[src/rtl/pll_drp_reconfig.sv]
// ----------------------------------------------------------------------------
// pll_drp_reconfig
//
// DRP initiator that changes one PLLE2 output divider at run time.  A divide
// request is latched on acceptance.  The PLL is held in reset while
// ClkReg1/ClkReg2 of the selected output are read-modify-written.  Reset is
// then released and the block waits for LOCKED.
//
// Ports
//   dclk        in   1   DRP clock, all logic on the rising edge
//   rst_n       in   1   asynchronous active-low reset
//   req_valid   in   1   request valid
//   req_ready   out  1   high only while idle; accept on valid & ready
//   req_sel     in   3   0-5 = CLKOUT0-5, 6 = CLKFBOUT, 7 = illegal
//   req_divide  in   7   new divide value 1..64 (0 or >64 illegal)
//   busy        out  1   acceptance through the done/err cycle inclusive
//   done        out  1   1-cycle pulse, reconfiguration finished and locked
//   err         out  1   1-cycle pulse, illegal request or timeout
//   daddr       out  7   DRP address
//   den         out  1   DRP enable, one cycle per access
//   dwe         out  1   DRP write enable, only with den
//   di          out  16  DRP write data
//   drp_do      in   16  DRP read data, valid with drdy
//   drdy        in   1   DRP access complete
//   pll_rst     out  1   PLL reset
//   locked      in   1   PLL locked
// ----------------------------------------------------------------------------
module pll_drp_reconfig #(
  parameter int DRDY_TIMEOUT = 64,
  parameter int LOCK_TIMEOUT = 4096,
  parameter int RST_HOLD     = 4
) (
  input  logic        dclk,
  input  logic        rst_n,
  input  logic        req_valid,
  output logic        req_ready,
  input  logic [2:0]  req_sel,
  input  logic [6:0]  req_divide,
  output logic        busy,
  output logic        done,
  output logic        err,
  output logic [6:0]  daddr,
  output logic        den,
  output logic        dwe,
  output logic [15:0] di,
  input  logic [15:0] drp_do,
  input  logic        drdy,
  output logic        pll_rst,
  input  logic        locked
);

  // One counter serves the hold time, DRDY timeout and lock timeout, since
  // they are never active at the same time.
  localparam int MAX_A = (LOCK_TIMEOUT > DRDY_TIMEOUT) ? LOCK_TIMEOUT : DRDY_TIMEOUT;
  localparam int MAX_T = (MAX_A > RST_HOLD) ? MAX_A : RST_HOLD;
  localparam int CW    = $clog2(MAX_T + 1);

  localparam logic [CW-1:0] HOLD_LAST = CW'(RST_HOLD - 1);
  localparam logic [CW-1:0] DRDY_LAST = CW'(DRDY_TIMEOUT - 1);
  localparam logic [CW-1:0] LOCK_LAST = CW'(LOCK_TIMEOUT - 1);

  typedef enum logic [3:0] {
    S_IDLE,
    S_HOLD,
    S_RD1,
    S_W_RD1,
    S_WR1,
    S_W_WR1,
    S_RD2,
    S_W_RD2,
    S_WR2,
    S_W_WR2,
    S_LOCKW,
    S_DONE,
    S_ERR
  } state_t;

  state_t          state_reg, state_next;
  logic [CW-1:0]   cnt_reg, cnt_next;
  logic [2:0]      sel_reg;
  logic [6:0]      div_reg;
  // Only the read bits that survive the modify step are kept:
  // {DO[15:8], DO[5:0]}.
  logic [13:0]     rdata_reg;

  logic            req_legal;
  logic [5:0]      enc_high;
  logic [5:0]      enc_low;
  logic            enc_edge;
  logic            enc_nocount;
  logic [6:0]      reg1_addr;
  logic [6:0]      reg2_addr;
  logic [15:0]     rmw1;
  logic [15:0]     rmw2;

  assign req_legal = (req_sel != 3'd7) && (req_divide != 7'd0) && (req_divide <= 7'd64);

  // --------------------------------------------------------------------------
  // Divider encoding of the latched request.  Divide-by-1 is a bypass
  // (NO_COUNT) with a nominal 1/1 count.  For 64 the high half is 32, which
  // still fits in six bits.
  // --------------------------------------------------------------------------
  always_comb begin
    if (div_reg == 7'd1) begin
      enc_high    = 6'd1;
      enc_low     = 6'd1;
      enc_edge    = 1'b0;
      enc_nocount = 1'b1;
    end else begin
      enc_high    = div_reg[6:1];
      enc_low     = 6'(div_reg - {1'b0, div_reg[6:1]});
      enc_edge    = div_reg[0];
      enc_nocount = 1'b0;
    end
  end

  // ClkReg1 address of each output; ClkReg2 always follows at +1.
  always_comb begin
    case (sel_reg)
      3'd0:    reg1_addr = 7'h08;
      3'd1:    reg1_addr = 7'h0A;
      3'd2:    reg1_addr = 7'h0C;
      3'd3:    reg1_addr = 7'h0E;
      3'd4:    reg1_addr = 7'h10;
      3'd5:    reg1_addr = 7'h06;
      3'd6:    reg1_addr = 7'h14;
      default: reg1_addr = 7'h00;
    endcase
  end

  assign reg2_addr = reg1_addr | 7'h01;

  // Keep the phase/mux bits read back, replace only the count fields.
  assign rmw1 = {rdata_reg[13:10], enc_high, enc_low};
  assign rmw2 = {rdata_reg[13:6], enc_edge, enc_nocount, rdata_reg[5:0]};

  // --------------------------------------------------------------------------
  // State register
  // --------------------------------------------------------------------------
  always_ff @(posedge dclk or negedge rst_n) begin
    if (!rst_n) begin
      state_reg <= S_IDLE;
      cnt_reg   <= '0;
    end else begin
      state_reg <= state_next;
      cnt_reg   <= cnt_next;
    end
  end

  // Request latch and read-data capture
  always_ff @(posedge dclk or negedge rst_n) begin
    if (!rst_n) begin
      sel_reg   <= '0;
      div_reg   <= '0;
      rdata_reg <= '0;
    end else begin
      if (state_reg == S_IDLE && req_valid) begin
        sel_reg <= req_sel;
        div_reg <= req_divide;
      end
      if ((state_reg == S_W_RD1 || state_reg == S_W_RD2) && drdy) begin
        rdata_reg <= {drp_do[15:8], drp_do[5:0]};
      end
    end
  end

  // --------------------------------------------------------------------------
  // Next-state logic.  In the access states the counter is loaded with 1 so
  // that in a wait state it equals the number of cycles since DEN; giving up
  // at DRDY_TIMEOUT-1 puts the ERR pulse exactly DRDY_TIMEOUT cycles after
  // DEN.  In LOCKW the counter equals the cycles since reset release, and a
  // zero count masks LOCKED during the first LOCKW cycle.
  // --------------------------------------------------------------------------
  always_comb begin
    state_next = state_reg;
    cnt_next   = cnt_reg;
    case (state_reg)
      S_IDLE: begin
        cnt_next = '0;
        if (req_valid) begin
          state_next = req_legal ? S_HOLD : S_ERR;
        end
      end
      S_HOLD: begin
        if (cnt_reg == HOLD_LAST) begin
          state_next = S_RD1;
          cnt_next   = '0;
        end else begin
          cnt_next = cnt_reg + 1'b1;
        end
      end
      S_RD1: begin
        state_next = S_W_RD1;
        cnt_next   = CW'(1);
      end
      S_WR1: begin
        state_next = S_W_WR1;
        cnt_next   = CW'(1);
      end
      S_RD2: begin
        state_next = S_W_RD2;
        cnt_next   = CW'(1);
      end
      S_WR2: begin
        state_next = S_W_WR2;
        cnt_next   = CW'(1);
      end
      S_W_RD1, S_W_WR1, S_W_RD2, S_W_WR2: begin
        if (drdy) begin
          cnt_next = '0;
          case (state_reg)
            S_W_RD1: state_next = S_WR1;
            S_W_WR1: state_next = S_RD2;
            S_W_RD2: state_next = S_WR2;
            default: state_next = S_LOCKW;
          endcase
        end else if (cnt_reg == DRDY_LAST) begin
          state_next = S_ERR;
          cnt_next   = '0;
        end else begin
          cnt_next = cnt_reg + 1'b1;
        end
      end
      S_LOCKW: begin
        if (cnt_reg != '0 && locked) begin
          state_next = S_DONE;
          cnt_next   = '0;
        end else if (cnt_reg == LOCK_LAST) begin
          state_next = S_ERR;
          cnt_next   = '0;
        end else begin
          cnt_next = cnt_reg + 1'b1;
        end
      end
      S_DONE: begin
        state_next = S_IDLE;
        cnt_next   = '0;
      end
      S_ERR: begin
        state_next = S_IDLE;
        cnt_next   = '0;
      end
      default: begin
        state_next = S_IDLE;
        cnt_next   = '0;
      end
    endcase
  end

  // --------------------------------------------------------------------------
  // Outputs, decoded from the registered state only, so an async reset puts
  // every output back to its idle value at once.  The PLL stays in reset from
  // HOLD through the last write; it is released on entry to LOCKW, or when an
  // error aborts the sequence.
  // --------------------------------------------------------------------------
  always_comb begin
    req_ready = 1'b0;
    busy      = 1'b1;
    done      = 1'b0;
    err       = 1'b0;
    daddr     = 7'h00;
    den       = 1'b0;
    dwe       = 1'b0;
    di        = 16'h0000;
    pll_rst   = 1'b0;
    case (state_reg)
      S_IDLE: begin
        req_ready = 1'b1;
        busy      = 1'b0;
      end
      S_HOLD: begin
        pll_rst = 1'b1;
      end
      S_RD1: begin
        pll_rst = 1'b1;
        den     = 1'b1;
        daddr   = reg1_addr;
      end
      S_WR1: begin
        pll_rst = 1'b1;
        den     = 1'b1;
        dwe     = 1'b1;
        daddr   = reg1_addr;
        di      = rmw1;
      end
      S_RD2: begin
        pll_rst = 1'b1;
        den     = 1'b1;
        daddr   = reg2_addr;
      end
      S_WR2: begin
        pll_rst = 1'b1;
        den     = 1'b1;
        dwe     = 1'b1;
        daddr   = reg2_addr;
        di      = rmw2;
      end
      S_W_RD1, S_W_WR1, S_W_RD2, S_W_WR2: begin
        pll_rst = 1'b1;
      end
      S_DONE: begin
        done = 1'b1;
      end
      S_ERR: begin
        err = 1'b1;
      end
      default: begin
      end
    endcase
  end

endmodule

[config.mk]
export PLATFORM = asap7
export DESIGN_NAME = pll_drp_reconfig
export DESIGN_NICKNAME = d
export VERILOG_FILES = /design/src/rtl/pll_drp_reconfig.sv
export SDC_FILE = /design/constraint.sdc
export NUM_CORES = 1
export LEC_CHECK = 0
export BUFFER_PORTS_ARGS = -buffer_cell BUFx4_ASAP7_75t_R
export CAP_MARGIN = 20
export CORE_UTILIZATION = 50
export CORNER = WC
export DETAILED_ROUTE_END_ITERATION = 10
export PLACE_DENSITY_LB_ADDON = 0.08
export RECOVER_POWER = 50
export SETUP_SLACK_MARGIN = 30.0
export SLEW_MARGIN = 5
export SYNTH_ARGS = -nofsm -noshare
export SYNTH_HDL_FRONTEND = slang
export SYNTH_SLANG_ARGS = --single-unit
[constraint.sdc]
# times in ps, capacitances in fF
create_clock -name dclk -period 920 [get_ports dclk]
set_input_delay 184 -clock dclk [delete_from_list [all_inputs] [get_ports dclk]]
set_output_delay 184 -clock dclk [all_outputs]
set_load 1 [all_outputs]
==> results.md, run 1 <==
- The post-cts gate resize count is 0.
- The root buffer cell is BUFx2_ASAP7_75t_R.
- For this design the ratio of total power to cell area is 5200 mW/mm².
- The buffers inserted during post-CTS setup optimization is 0.
- The remaining number of nets flagged by the antenna check after routing is 0.
- The startpoint of the worst setup timing path is state_reg[0]$_DFFE_PN0P_.
- The required time at the worst-slack endpoint is 736 ps.
- The post-route clock skew is 8.60 ps.
- By area the synthesized netlist is led by DFFASRHQNx1_ASAP7_75t_R, NOR2x1_ASAP7_75t_R, AO21x1_ASAP7_75t_R.
- The cell taking the most area after synthesis is DFFASRHQNx1_ASAP7_75t_R.
- The largest net degree at the start of global routing is 42.
- The critical path goes through INVx1, OR3x1, AND2x2, INVx1, OA21x2, BUFx4.
- The residual DRC count is 0.
- The number of cell rows is 31.
- The post-detailed-placement cell area is 44.6 µm².
- In this run the number of H-tree levels came out at 2.
- Setup repair after global routing left no endpoint under its margin.
- The count of distinct cell types in the synthesized netlist is 29.
- Summing all non-filler instances in the final layout gives an area of 45.3 µm².
- The sequential share of power is 36.3%.
- The kind of launch point of the worst setup path is a flip-flop.
- The maximum cell stage delay along the critical path is 144 ps.
- The starting utilization of the core area is 51.5%.
- 61 I/O pins were placed.
- The register with the most flip-flops in the layout has 14 of them.
- At the end of the flow the core is filled with cells to 63.8%.
- The startpoint identified for the worst register-to-register timing path is cnt_reg[1]$_DFF_PN0_.
- Dividing the detail-routed wire length by the instance count gives 1.63 µm.
- For the pin with the worst max-slew slack, the measured transition is 270 ps.
- The maximum net fanout on the critical path is 12.
- The number of buffers inserted for hold repair after clock tree synthesis is 0.
- Timing would allow up to 1320 MHz.
- The tree built by TritonCTS fans out to 41 sinks.
- The total clock buffers created by CTS is 5.
- The die covers 111 µm².
- Summing all multi-input logic gate instances after layout gives 18.9 µm².
- Setup violations remaining at the end of the flow were counted as 0.
- The clock tree from TritonCTS is done.
- The number of global-route vias before repair was 2507.
- The HPWL after detailed placement is 512 µm.
- The share of total power dissipated in combinational logic is 54.2%.
- The internal portion of total power is 0.144 mW.
- Of the cells placed in the final design, the portion with a size suffix greater than 1 is 31.6%.
- Synthesis inferred 41 register bits.
- Headroom to the max-slew limit came out at 15.5%.
- Clock-pin slew was measured on the worst setup and hold paths at 60 ps.
- Global routing consumed, over all layers together, 7.82% of the routing resources.
- After the first detailed-routing iteration, the DRC count stood at 32.
- The standard cell with the maximum stage delay on the critical path is DFFASRHQNx1_ASAP7_75t_R.
- IR analysis of the VDD net gives a maximum drop of 1120 µV.
- The switching share of total power is 38.7%.
- The post-synthesis instance total is 262.
- The worst hold slack is 106 ps.
- For this run, the number of Yosys warnings is 1.
- Dividing the detail-routed via count by the number of cells gives 6.34.
- The static power due to leakage is 501 nW.
- The overall via count from detail_route is 2619.
- The fraction of power consumed by the clock network is 9.5%.
- The final max-slew violation count is 0.
- The most numerous cell type found on the critical path is INVx1_ASAP7_75t_R.
- The area added between synthesis and finish is 24.0%.
- After floorplanning, the core was sized to cover 71.0 µm².
- 0 antenna diodes ended up in the layout.
- The analysis attributes to net switching a power of 0.0911 mW.
- The total of fill cells in the finished design is 414.
- The first global-routing pass estimated 1.13 mm of wire.
- The insertion delay of the later-clocked pin in the worst-skew pair is 82 ps.
- The total count of hold-check failures in the final report was 0.
- The final critical-path required period is 760 ps.
- The average instance in the mapped netlist occupies 0.139 µm².
- The sum of overflow across all layers after global routing is 0.
- In this run the most critical hold path is launched from cnt_reg[4]$_DFF_PN0_.
- The sequential cell area is 15.5 µm².
- STA puts the critical path data arrival time at 576 ps.
- The die extent in x is 10.5 µm.
- The path type of the worst min-delay path is flip-flop to flip-flop.
- The worst path uses 82.6% of the clock period.
- The worst-case clock buffer depth is 2.
- After the last flow step, the layout net total stands at 381.
- The number of I/O port buffers is 56.
- The mapped netlist covers 36.5 µm².
- The worst setup path is of the flip-flop to output pin kind.
- The share of the yosys chip area belonging to registers is 42.5%.
- The area share of the largest cell type after synthesis is 42.5%.
- The total detailed-routing wirelength is 675 µm.
- The total negative slack is 0 ps.
- The run finished with clean final reports.
- The completed layout was analyzed and its total power is 0.236 mW.
- The die outline height is 10.5 µm.
- The number of max-capacitance violations reported is 0.
- STA classifies the critical path endpoint as an output pin.
- The pre-antenna-repair detailed-routing pass consisted of 2 iterations.
- The weighted congestion reported at the end of routability-driven placement is 0.543.
==> metrics by stage <==
stage	worst slack, ps	cells
CTS	154	413
floorplan	371	303
detailed placement	257	405
global placement	260	405
global route	137	413
finish	160	413
==> final timing paths <==
check                                      endpoint  slack [ps]  cells after the start
max                                           di[6]         160                      6
min in group asynchronous    sel_reg[2]$_DFFE_PN0P_         144                      1
max reg2reg                state_reg[1]$_DFFE_PN0P_         321                      6
max in group asynchronous  state_reg[0]$_DFFE_PN0P_         707                      1
min reg2reg                    cnt_reg[4]$_DFF_PN0_         106                      2
min                            cnt_reg[4]$_DFF_PN0_         106                      2
==> cells in the final DEF, fill, tap and decap left out, types with 2 or more instances in the layout <==
master	instances
AND4x1_ASAP7_75t_R	6
OR2x2_ASAP7_75t_R	7
AND2x2_ASAP7_75t_R	11
NOR2x1_ASAP7_75t_R	36
OR3x1_ASAP7_75t_R	14
OAI22x1_ASAP7_75t_R	9
OA21x2_ASAP7_75t_R	10
OR5x1_ASAP7_75t_R	4
BUFx4_ASAP7_75t_R	55
NAND2x1_ASAP7_75t_R	11
DFFASRHQNx1_ASAP7_75t_R	41
INVx3_ASAP7_75t_R	2
TIEHIx1_ASAP7_75t_R	41
XOR2x2_ASAP7_75t_R	4
AO21x1_ASAP7_75t_R	26
BUFx2_ASAP7_75t_R	8
OAI21x1_ASAP7_75t_R	8
INVx1_ASAP7_75t_R	15
OA211x2_ASAP7_75t_R	2
OR4x1_ASAP7_75t_R	3
TIELOx1_ASAP7_75t_R	2
AND3x1_ASAP7_75t_R	20
XNOR2x2_ASAP7_75t_R	8
==> routing by layer <==
metal	wire length, µm	global-route usage [%]	vias up
M1	-	-	1027
M2	252	18.2	1396
M3	321	14.8	155
M4	64	2.23	41
M5	37	3.19	0
M6	0	0	0
M7	0	0	-
==> critical path: cells and delay by family, from the launching register on <==
family	cells	cell delay, ps
buffers and inverters	3	112
flip-flops	1	144
AO/OA/AOI/OAI	1	34
AND/OR/NAND/NOR	2	203
==> power groups by stage <==
stage	Combinational, mW	Clock [mW]	Sequential, mW
after global placement	0.127	0	0.0865
after detailed placement	0.128	0	0.0867
after floorplan	0.106	0	0.0766
after CTS	0.128	0.0230	0.0856
final	0.128	0.0223	0.0856
after global routing	0.135	0.0241	0.0874
==> cell usage after synthesis <==
library cell / n
DFFASRHQNx1_ASAP7_75t_R: 41
NOR2x1_ASAP7_75t_R: 36
AO21x1_ASAP7_75t_R: 26
AND3x1_ASAP7_75t_R: 20
BUFx2_ASAP7_75t_R: 17
INVx1_ASAP7_75t_R: 15
OR3x1_ASAP7_75t_R: 14
AND2x2_ASAP7_75t_R: 11
NAND2x1_ASAP7_75t_R: 11
OA21x2_ASAP7_75t_R: 10
OAI22x1_ASAP7_75t_R: 9
OAI21x1_ASAP7_75t_R: 8
XNOR2x2_ASAP7_75t_R: 8
OR2x2_ASAP7_75t_R: 7
AND4x1_ASAP7_75t_R: 6
OR5x1_ASAP7_75t_R: 4
XOR2x2_ASAP7_75t_R: 4
OR4x1_ASAP7_75t_R: 3
OA211x2_ASAP7_75t_R: 2
AND5x1_ASAP7_75t_R: 1
AO211x2_ASAP7_75t_R: 1
AO31x2_ASAP7_75t_R: 1
AO32x1_ASAP7_75t_R: 1
AOI211x1_ASAP7_75t_R: 1
AOI21x1_ASAP7_75t_R: 1
BUFx6f_ASAP7_75t_R: 1
MAJx2_ASAP7_75t_R: 1
TIEHIx1_ASAP7_75t_R: 1
TIELOx1_ASAP7_75t_R: 1
==> cell families (layout without fill, tap and decap cells) <==
logic type / Yosys count / count (layout) / synth area share [%]
other: 2 / 43 / 0.239
XOR/XNOR: 12 / 12 / 5.27
AND/OR/NAND/NOR: 113 / 113 / 27.8
adder cells (fa/ha/maj): 1 / 1 / 0.359
AO/OA/AOI/OAI: 60 / 60 / 18.2
buffers and inverters: 33 / 81 / 5.59
flip-flops: 41 / 41 / 42.5
==> layout make-up <==
cell class,instances,share of cell area (%)
clock inverter,2,0.322
inverter,15,1.45
multi-input combinational,186,41.6
tap,62,3.99
sequential,41,34.3
timing repair buffer,58,12.9
tie,43,4.15
clock buffer,6,1.26
(Power assumes the default switching activity.)
==> run 2: changes to the inputs <==
- ABC_AREA: unset -> 1
- clock period: 920 -> 744 ps (I/O delays scaled with it)
==> run 2 against run 1 <==
Net effect: utilization is 2.2 points lower; global-route usage fell by 0.25 points; sequential power down 62%; non-clock buffer count fell by 2; wire length grew 9.5%; register-to-register slack got worse by 110 ps; synthesized cell count up 22%; total power down 70%; sequential share of layout area decreased by 2.9 points; worst hold slack worse by 8.3 ps; die area up 10%; critical path depth unchanged; largest cell class unchanged; highest routed layer unchanged.
==> results.md, run 2 <==
- The post-route M2 wirelength came to 267 µm (was 252 µm).
- The sequential share of power is 45.3% (was 36.3%).
- The number of flip-flops under the largest register name is 14 (unchanged).
- The number of buffers inserted for hold repair after clock tree synthesis is 0 (unchanged).
- The synthesized cell area is 41.1 µm² (was 36.5 µm²).
- The post-route clock skew is 12.4 ps (was 8.60 ps).
- The path type of the worst min-delay path is input port to flip-flop (was flip-flop to flip-flop).
- The buffers inserted during post-CTS setup optimization is 0 (unchanged).
- The actual transition at the worst max-transition pin was 277 ps (was 270 ps).
- The die extent in x is 11.1 µm (was 10.5 µm).
- The most common cell after layout, fill and taps aside is BUFx4_ASAP7_75t_R (unchanged).
- The prevailing post-synth register cell is DFFASRHQNx1_ASAP7_75t_R (unchanged).
- The sum of M3 wire segment lengths after detailed routing is 362 µm (was 321 µm).
- The final setup violation count came to 0 (unchanged).
- The placeable core area is 80.4 µm² (was 71.0 µm²).
- The part of the cycle the worst path needs is 89.7%.
- The worst-case clock buffer depth was 2 (unchanged).
- The count of distinct cell types in the synthesized netlist came to 31 (was 29).
- The final critical-path required period is 668 ps.
- The maximum ir drop on the vdd rail came to 716 µV (was 1120 µV).
- The post-synthesis instance total is 320 (was 262).
- The standard cell with the maximum stage delay on the critical path was DFFASRHQNx1_ASAP7_75t_R (unchanged).
- The final max-slew violation count came to 0 (unchanged).
- The total clock buffers created by CTS is 5 (unchanged).
- The final instance area is 49.5 µm² (was 45.3 µm²).
- The total number of nets in the final design was 434 (was 381).
- The routed length per placed instance is 1.57 µm (was 1.63 µm).
- The total count of hold-check failures in the final report is 0 (unchanged).
- The insertion delay of the later-clocked pin in the worst-skew pair is 83 ps (was 82 ps).
- The weighted congestion reported at the end of routability-driven placement is 0.537 (was 0.543).
- Worst path cell trace: INVx2, NAND2x1, NAND2x1, AO21x1, OA211x2, BUFx4 (was INVx1, OR3x1, AND2x2, INVx1, OA21x2, BUFx4).
- The area share of the largest cell type after synthesis came to 37.8% (was 42.5%).
- The fraction of final layout cells with drive strength greater than 1 is 28.0% (was 31.6%).
- The root buffer cell is BUFx2_ASAP7_75t_R (unchanged).
- The average instance area after synthesis is 0.129 µm² (was 0.139 µm²).
- The cell taking the most area after synthesis is DFFASRHQNx1_ASAP7_75t_R (unchanged).
- The die outline height is 11.1 µm (was 10.5 µm).
- The number of max-capacitance violations reported is 0 (unchanged).
- The switching share of total power was 28.5% (was 38.7%).
- The endpoint type of the worst setup path is an output pin (unchanged).
- The number of I/O port buffers was 56 (unchanged).
- The total negative slack was 0 ps (unchanged).
- The number of levels the H-tree was split into is 2 (unchanged).
- The family with the most delay on the worst path is compound AO/OA/AOI/OAI gates (was simple AND/OR/NAND/NOR gates).
- The largest net degree at the start of global routing is 42 (unchanged).
- The tightest slew margin relative to the limit is 13.4% (was 15.5%).
- The total detailed-routing wirelength is 739 µm (was 675 µm).
- Synth cell count leaders: NAND2x1_ASAP7_75t_R, DFFASRHQNx1_ASAP7_75t_R, INVx1_ASAP7_75t_R (was DFFASRHQNx1_ASAP7_75t_R, NOR2x1_ASAP7_75t_R, AO21x1_ASAP7_75t_R).
- The highest clock rate is 1500 MHz.
- The share of the yosys chip area belonging to registers came to 37.8% (was 42.5%).
- The wire length on M4 came to 66 µm (was 64 µm).
- The number of register bits inferred by synthesis is 41 (unchanged).
- The sum of overflow across all layers after global routing is 0 (unchanged).
- The number of diodes is 0 (unchanged).
- Commonest cells after routing, fill and taps aside: BUFx4_ASAP7_75t_R, NAND2x1_ASAP7_75t_R, DFFASRHQNx1_ASAP7_75t_R, TIEHIx1_ASAP7_75t_R, INVx1_ASAP7_75t_R (was BUFx4_ASAP7_75t_R, DFFASRHQNx1_ASAP7_75t_R, TIEHIx1_ASAP7_75t_R).
- The overall via count from detail_route is 2885 (was 2619).
- The die area is 123 µm² (was 111 µm²).
- Outcome: completed (unchanged).
- The post-detailed-placement cell area is 48.8 µm² (was 44.6 µm²).
- The areal power density over the cells was 1440 mW/mm² (was 5200 mW/mm²).
- The number of global-route vias before repair came to 2789 (was 2507).
- The worst endpoint data arrival time is 519 ps (was 576 ps).
- The post-cts gate resize count was 0 (unchanged).
- The number of cell rows was 33 (was 31).
- The register clock-pin slew on the reported worst setup and hold paths was 64 ps (was 60 ps).
- The global-route usage over all layers was 7.57% (was 7.82%).
- The total of fill cells in the finished design was 471 (was 414).
- The sum of buffers and inverters on the critical path was 2 (was 3).
- Unrepaired setup endpoints after global routing: no (unchanged).
- The fraction of power consumed by the clock network is 44.6% (was 9.5%).
- The remaining number of nets flagged by the antenna check after routing is 0 (unchanged).
- The clock tree from TritonCTS was done (unchanged).
- The maximum cell stage delay along the critical path is 123 ps (was 144 ps).
- The global-route wire length before repair is 1.21 mm (was 1.13 mm).
- The worst hold slack came to 98.1 ps (was 106 ps).
- Top cells by area, synth: DFFASRHQNx1_ASAP7_75t_R, NAND2x1_ASAP7_75t_R, NOR2x1_ASAP7_75t_R (was DFFASRHQNx1_ASAP7_75t_R, NOR2x1_ASAP7_75t_R, AO21x1_ASAP7_75t_R).
- The kind of launch point of the worst setup path is a flip-flop (unchanged).
- The first-pass detailed-route iteration total is 3 (was 2).
- The most numerous cell in the Yosys netlist is NAND2x1_ASAP7_75t_R (was DFFASRHQNx1_ASAP7_75t_R).
- The maximum net fanout on the critical path is 7 (was 12).
- The internal portion of total power is 0.0502 mW (was 0.144 mW).
- The start-to-end type of the worst setup path is flip-flop to output pin (unchanged).
- The residual DRC count is 0 (unchanged).
- The clock sink count was 41 (unchanged).
- The number of ports placed on the die boundary came to 61 (unchanged).
- The switching power is 0.0203 mW (was 0.0911 mW).
- The required time at the worst-slack endpoint is 595 ps (was 736 ps).
- The area added between synthesis and finish is 20.4% (was 24.0%).
- The count of synthesis-stage warnings from yosys was 1 (unchanged).
- The per-cell via count in the routed design is 6.14 (was 6.34).
- The violation count after the first detailed-routing iteration was 30 (was 32).
- The starting utilization of the core area came to 51.2% (was 51.5%).
- The fraction of synthesis flops using an asynchronous set or reset pin is 100% (unchanged).
- The static power due to leakage is 640 nW (was 501 nW).
- The HPWL after detailed placement is 594 µm (was 512 µm).
- The power share of the combinational group is 10.1% (was 54.2%).
- The most prevalent standard cell on the critical path is NAND2x1_ASAP7_75t_R (was INVx1_ASAP7_75t_R).
[run 2: cell types whose count changed after synthesis, sizes merged, moves of 4 or more]
cell,before,now
XNOR2,8,3
OR2,7,2
AND3,20,29
OA21,10,6
OAI22,9,2
INV,15,47
OR5,4,0
AND4,6,0
OR3,14,4
AO32,1,9
NAND2,11,49
[run 2: worst paths after layout]
kind	from	endpoint	slack, ps	cells past startpoint
max reg2reg	state_reg[1]$_DFFE_PN0P_	state_reg[0]$_DFFE_PN0P_	216	8
min reg2reg	rdata_reg[4]$_DFFE_PN0P_	rdata_reg[4]$_DFFE_PN0P_	101	2
min	drp_do[15]	rdata_reg[13]$_DFFE_PN0P_	98	2
min in group asynchronous	rst_n	rdata_reg[13]$_DFFE_PN0P_	108	1
max in group asynchronous	rst_n	cnt_reg[1]$_DFF_PN0_	560	1
max	state_reg[2]$_DFFE_PN0P_	daddr[1]	76	6
[run 2: metal layers]
layer	up-vias	GRT usage (%)	share of wire [%]
M7	-	0	0
M6	0	0	0
M5	0	3.38	5.7
M4	37	2.17	8.9
M3	152	15.3	49
M2	1555	16.2	36
M1	1141	-	-
[run 2: power groups by stage]
| stage | sequential (mW) | combinational (mW) | clock (mW) |
|---|---|---|---|
| 2_1_floorplan | 0.0333 | 0.00277 | 0 |
| 3_3_place_gp | 0.0333 | 0.00717 | 0 |
| 3_5_place_dp | 0.0333 | 0.00718 | 0 |
| 4_1_cts | 0.0322 | 0.00720 | 0.0321 |
| 5_1_grt | 0.0322 | 0.00761 | 0.0336 |
| 6_report | 0.0322 | 0.00718 | 0.0317 |
[run 2: cell type report]
| class | instances | area (µm²) | area share (%) |
|---|---|---|---|
| Multi-Input combinational cell | 209 | 21.5 | 43.4 |
| Sequential cell | 41 | 15.5 | 31.4 |
| Timing Repair Buffer | 56 | 5.69 | 11.5 |
| Inverter | 47 | 2.16 | 4.36 |
| Tap cell | 66 | 1.92 | 3.89 |
| Tie cell | 43 | 1.88 | 3.80 |
| Clock buffer | 8 | 0.846 | 1.71 |
[run 2: cells by family (layout without fill, tap and decap cells)]
family | count (synthesis) | count (layout) | share of synthesized area, %
compound gates | 65 | 65 | 16.9
xor+xnor | 7 | 7 | 2.73
buf+inv | 68 | 111 | 9.50
flops | 41 | 41 | 37.8
other cells | 2 | 43 | 0.213
simple gates | 137 | 137 | 32.9
[run 2: stage by stage]
step | setup WS (ps) | utilization [%] | total power, mW | cells
floorplan | 215 | - | 0.0361 | 361
global placement | 180 | 60.8 | 0.0405 | 462
detailed placement | 176 | 60.8 | 0.0405 | 462
CTS | 73.7 | 61.8 | 0.0715 | 470
global route | 59.2 | 61.6 | 0.0734 | 470
finish | 76.3 | 61.6 | 0.0711 | 470
==> run 3: changes to the inputs <==
- PLACE_DENSITY_LB_ADDON: 0.08 -> 0.3
==> run 3 against run 2 <==
Net effect: critical path depth unchanged; via count down 0.69%; clock skew down 2.4 ps; clock power down 12%; maximum frequency up 0.18%; total power down 5.5%; design area down 0.27%; global-route usage about the same; combinational power about the same; utilization down 0.16 points; non-clock buffer count unchanged; first-iteration DRC count rose to 3.0 times the previous value; critical path type unchanged; highest routed layer unchanged.
==> results.md, run 3 (same netlist as run 2, synthesis figures left out) <==
- The most common cell after layout, fill and taps aside is BUFx4_ASAP7_75t_R (unchanged).
- The HPWL after detailed placement is 584 µm (was 594 µm).
- The wire length on M4 is 72 µm (was 66 µm).
- The final max-slew violation count is 0 (unchanged).
- The endpoint type of the worst setup path was an output pin (unchanged).
- The static power due to leakage is 636 nW (was 640 nW).
- The maximum cell stage delay along the critical path is 123 ps (about the same).
- The total number of nets in the final design was 434 (unchanged).
- The buffers inserted during post-CTS setup optimization was 0 (unchanged).
- The die extent in x is 11.1 µm (unchanged).
- The root buffer cell was BUFx2_ASAP7_75t_R (unchanged).
- The global-route usage over all layers is 7.58% (was 7.57%).
- The sum of overflow across all layers after global routing was 0 (unchanged).
- The largest net degree at the start of global routing is 42 (unchanged).
- The total clock buffers created by CTS is 5 (unchanged).
- The routed length per placed instance is 1.54 µm (was 1.57 µm).
- The sum of buffers and inverters on the critical path is 2 (unchanged).
- The register clock-pin slew on the reported worst setup and hold paths is 62 ps (was 64 ps).
- The first-pass detailed-route iteration total is 2 (was 3).
- The overall via count from detail_route came to 2865 (was 2885).
- Commonest cells after routing, fill and taps aside: BUFx4_ASAP7_75t_R, NAND2x1_ASAP7_75t_R, DFFASRHQNx1_ASAP7_75t_R, TIEHIx1_ASAP7_75t_R, INVx1_ASAP7_75t_R (unchanged).
- The final standard cell utilization of the core came to 61.5% (was 61.6%).
- The total negative slack is 0 ps (unchanged).
- The areal power density over the cells is 1360 mW/mm² (was 1440 mW/mm²).
- The required time at the worst-slack endpoint is 595 ps (about the same).
- The fraction of final layout cells with drive strength greater than 1 was 28.0% (unchanged).
- The number of ports placed on the die boundary was 61 (unchanged).
- The maximum net fanout on the critical path is 7 (unchanged).
- The number of levels the H-tree was split into is 2 (unchanged).
- Unrepaired setup endpoints after global routing: no (unchanged).
- The number of buffers inserted for hold repair after clock tree synthesis is 0 (unchanged).
- The maximum ir drop on the vdd rail is 630 µV (was 716 µV).
- The die outline height is 11.1 µm (unchanged).
- The remaining number of nets flagged by the antenna check after routing is 0 (unchanged).
- The kind of launch point of the worst setup path is a flip-flop (unchanged).
- The standard cell with the maximum stage delay on the critical path was DFFASRHQNx1_ASAP7_75t_R (unchanged).
- The final setup violation count is 0 (unchanged).
- The sum of M3 wire segment lengths after detailed routing is 354 µm (was 362 µm).
- The tightest slew margin relative to the limit is 13.6% (was 13.4%).
- The insertion delay of the later-clocked pin in the worst-skew pair was 82 ps (was 83 ps).
- The number of I/O port buffers is 56 (unchanged).
- The family with the most delay on the worst path is compound AO/OA/AOI/OAI gates (unchanged).
- The total count of hold-check failures in the final report is 0 (unchanged).
- The per-cell via count in the routed design is 6.10 (was 6.14).
- The violation count after the first detailed-routing iteration is 89 (was 30).
- The starting utilization of the core area is 51.2% (unchanged).
- The die area is 123 µm² (unchanged).
- The worst hold slack is 100 ps (was 98.1 ps).
- The final worst slack is 77.5 ps (was 76.3 ps).
- The global-route wire length before repair is 1.23 mm (was 1.21 mm).
- The area added between synthesis and finish was 20.1% (was 20.4%).
- The part of the cycle the worst path needs came to 89.6% (was 89.7%).
- The number of cell rows is 33 (unchanged).
- Worst path cell trace: INVx2, NAND2x1, NAND2x1, AO21x1, OA211x2, BUFx4 (unchanged).
- The total detailed-routing wirelength is 726 µm (was 739 µm).
- The clock tree from TritonCTS is done (unchanged).
- The highest clock rate was 1500 MHz (about the same).
- The number of diodes is 0 (unchanged).
- The worst endpoint data arrival time is 518 ps (was 519 ps).
- The post-route M2 wirelength is 274 µm (was 267 µm).
- Outcome: completed (unchanged).
- The actual transition at the worst max-transition pin is 276 ps (was 277 ps).
- The residual DRC count came to 0 (unchanged).
- The path type of the worst min-delay path is flip-flop to flip-flop (was input port to flip-flop).
- The placeable core area is 80.4 µm² (unchanged).
- The clock sink count was 41 (unchanged).
- The number of flip-flops under the largest register name is 14 (unchanged).
- The worst-case clock buffer depth is 2 (unchanged).
- The weighted congestion reported at the end of routability-driven placement is 0.522 (was 0.537).
- The most prevalent standard cell on the critical path is NAND2x1_ASAP7_75t_R (unchanged).
- The total power is 0.0672 mW (was 0.0711 mW).
- The number of global-route vias before repair is 2719 (was 2789).
- The start-to-end type of the worst setup path was flip-flop to output pin (unchanged).
- The post-route clock skew came to 10.0 ps (was 12.4 ps).
- The worst setup slack before clock tree synthesis is 174 ps (was 176 ps).
- The number of max-capacitance violations reported came to 0 (unchanged).
- The final critical-path required period is 667 ps (was 668 ps).
- The post-cts gate resize count is 0 (unchanged).
==> run 3: power by group <==
group	internal [mW]	switching [mW]
registers	0.0321	0
clock network	0.0108	0.0171
logic	0.00287	0.00375
total	0.0458	0.0208
==> run 3: path summary, 6_finish.rpt <==
check,start,endpoint,slack (ps),cells past startpoint
min in group asynchronous,rst_n,rdata_reg[11]$_DFFE_PN0P_,112,1
max in group asynchronous,rst_n,sel_reg[2]$_DFFE_PN0P_,563,1
min reg2reg,rdata_reg[2]$_DFFE_PN0P_,rdata_reg[2]$_DFFE_PN0P_,100,2
min,rdata_reg[2]$_DFFE_PN0P_,rdata_reg[2]$_DFFE_PN0P_,100,2
max,state_reg[2]$_DFFE_PN0P_,daddr[1],77,6
max reg2reg,state_reg[1]$_DFFE_PN0P_,state_reg[2]$_DFFE_PN0P_,216,8
==> run 3: through the flow <==
stage,cell area (µm²),cells
floorplan,42.9,361
global placement,48.8,462
detailed placement,48.8,462
CTS,49.6,470
global route,49.4,470
finish,49.4,470
==> run 3: worst min-delay path: cells and delay by family (launching register included) <==
| family | cells | cell delay, ps |
|---|---|---|
| AO/OA/AOI/OAI | 1 | 31 |
| buffers and inverters | 1 | 16 |
| flip-flops | 1 | 87 |
==> run 3: layout make-up <==
cell class                      count  area [µm²]
Sequential cell                    41        15.5
Clock buffer                        6       0.569
Tap cell                           66        1.92
Timing Repair Buffer               56        5.69
Inverter                           47        2.16
Tie cell                           43        1.88
Clock inverter                      2       0.146
Fill cell                         449        31.0
Multi-Input combinational cell    209        21.5
==> run 3: routing by layer <==
metal | global-route usage, % | up-vias | part of all wire (%)
M1 | - | 1141 | -
M2 | 17.5 | 1540 | 38
M3 | 15.1 | 153 | 49
M4 | 2.23 | 31 | 9.9
M5 | 2.18 | 0 | 3.4
M6 | 0 | 0 | 0
M7 | 0 | - | 0
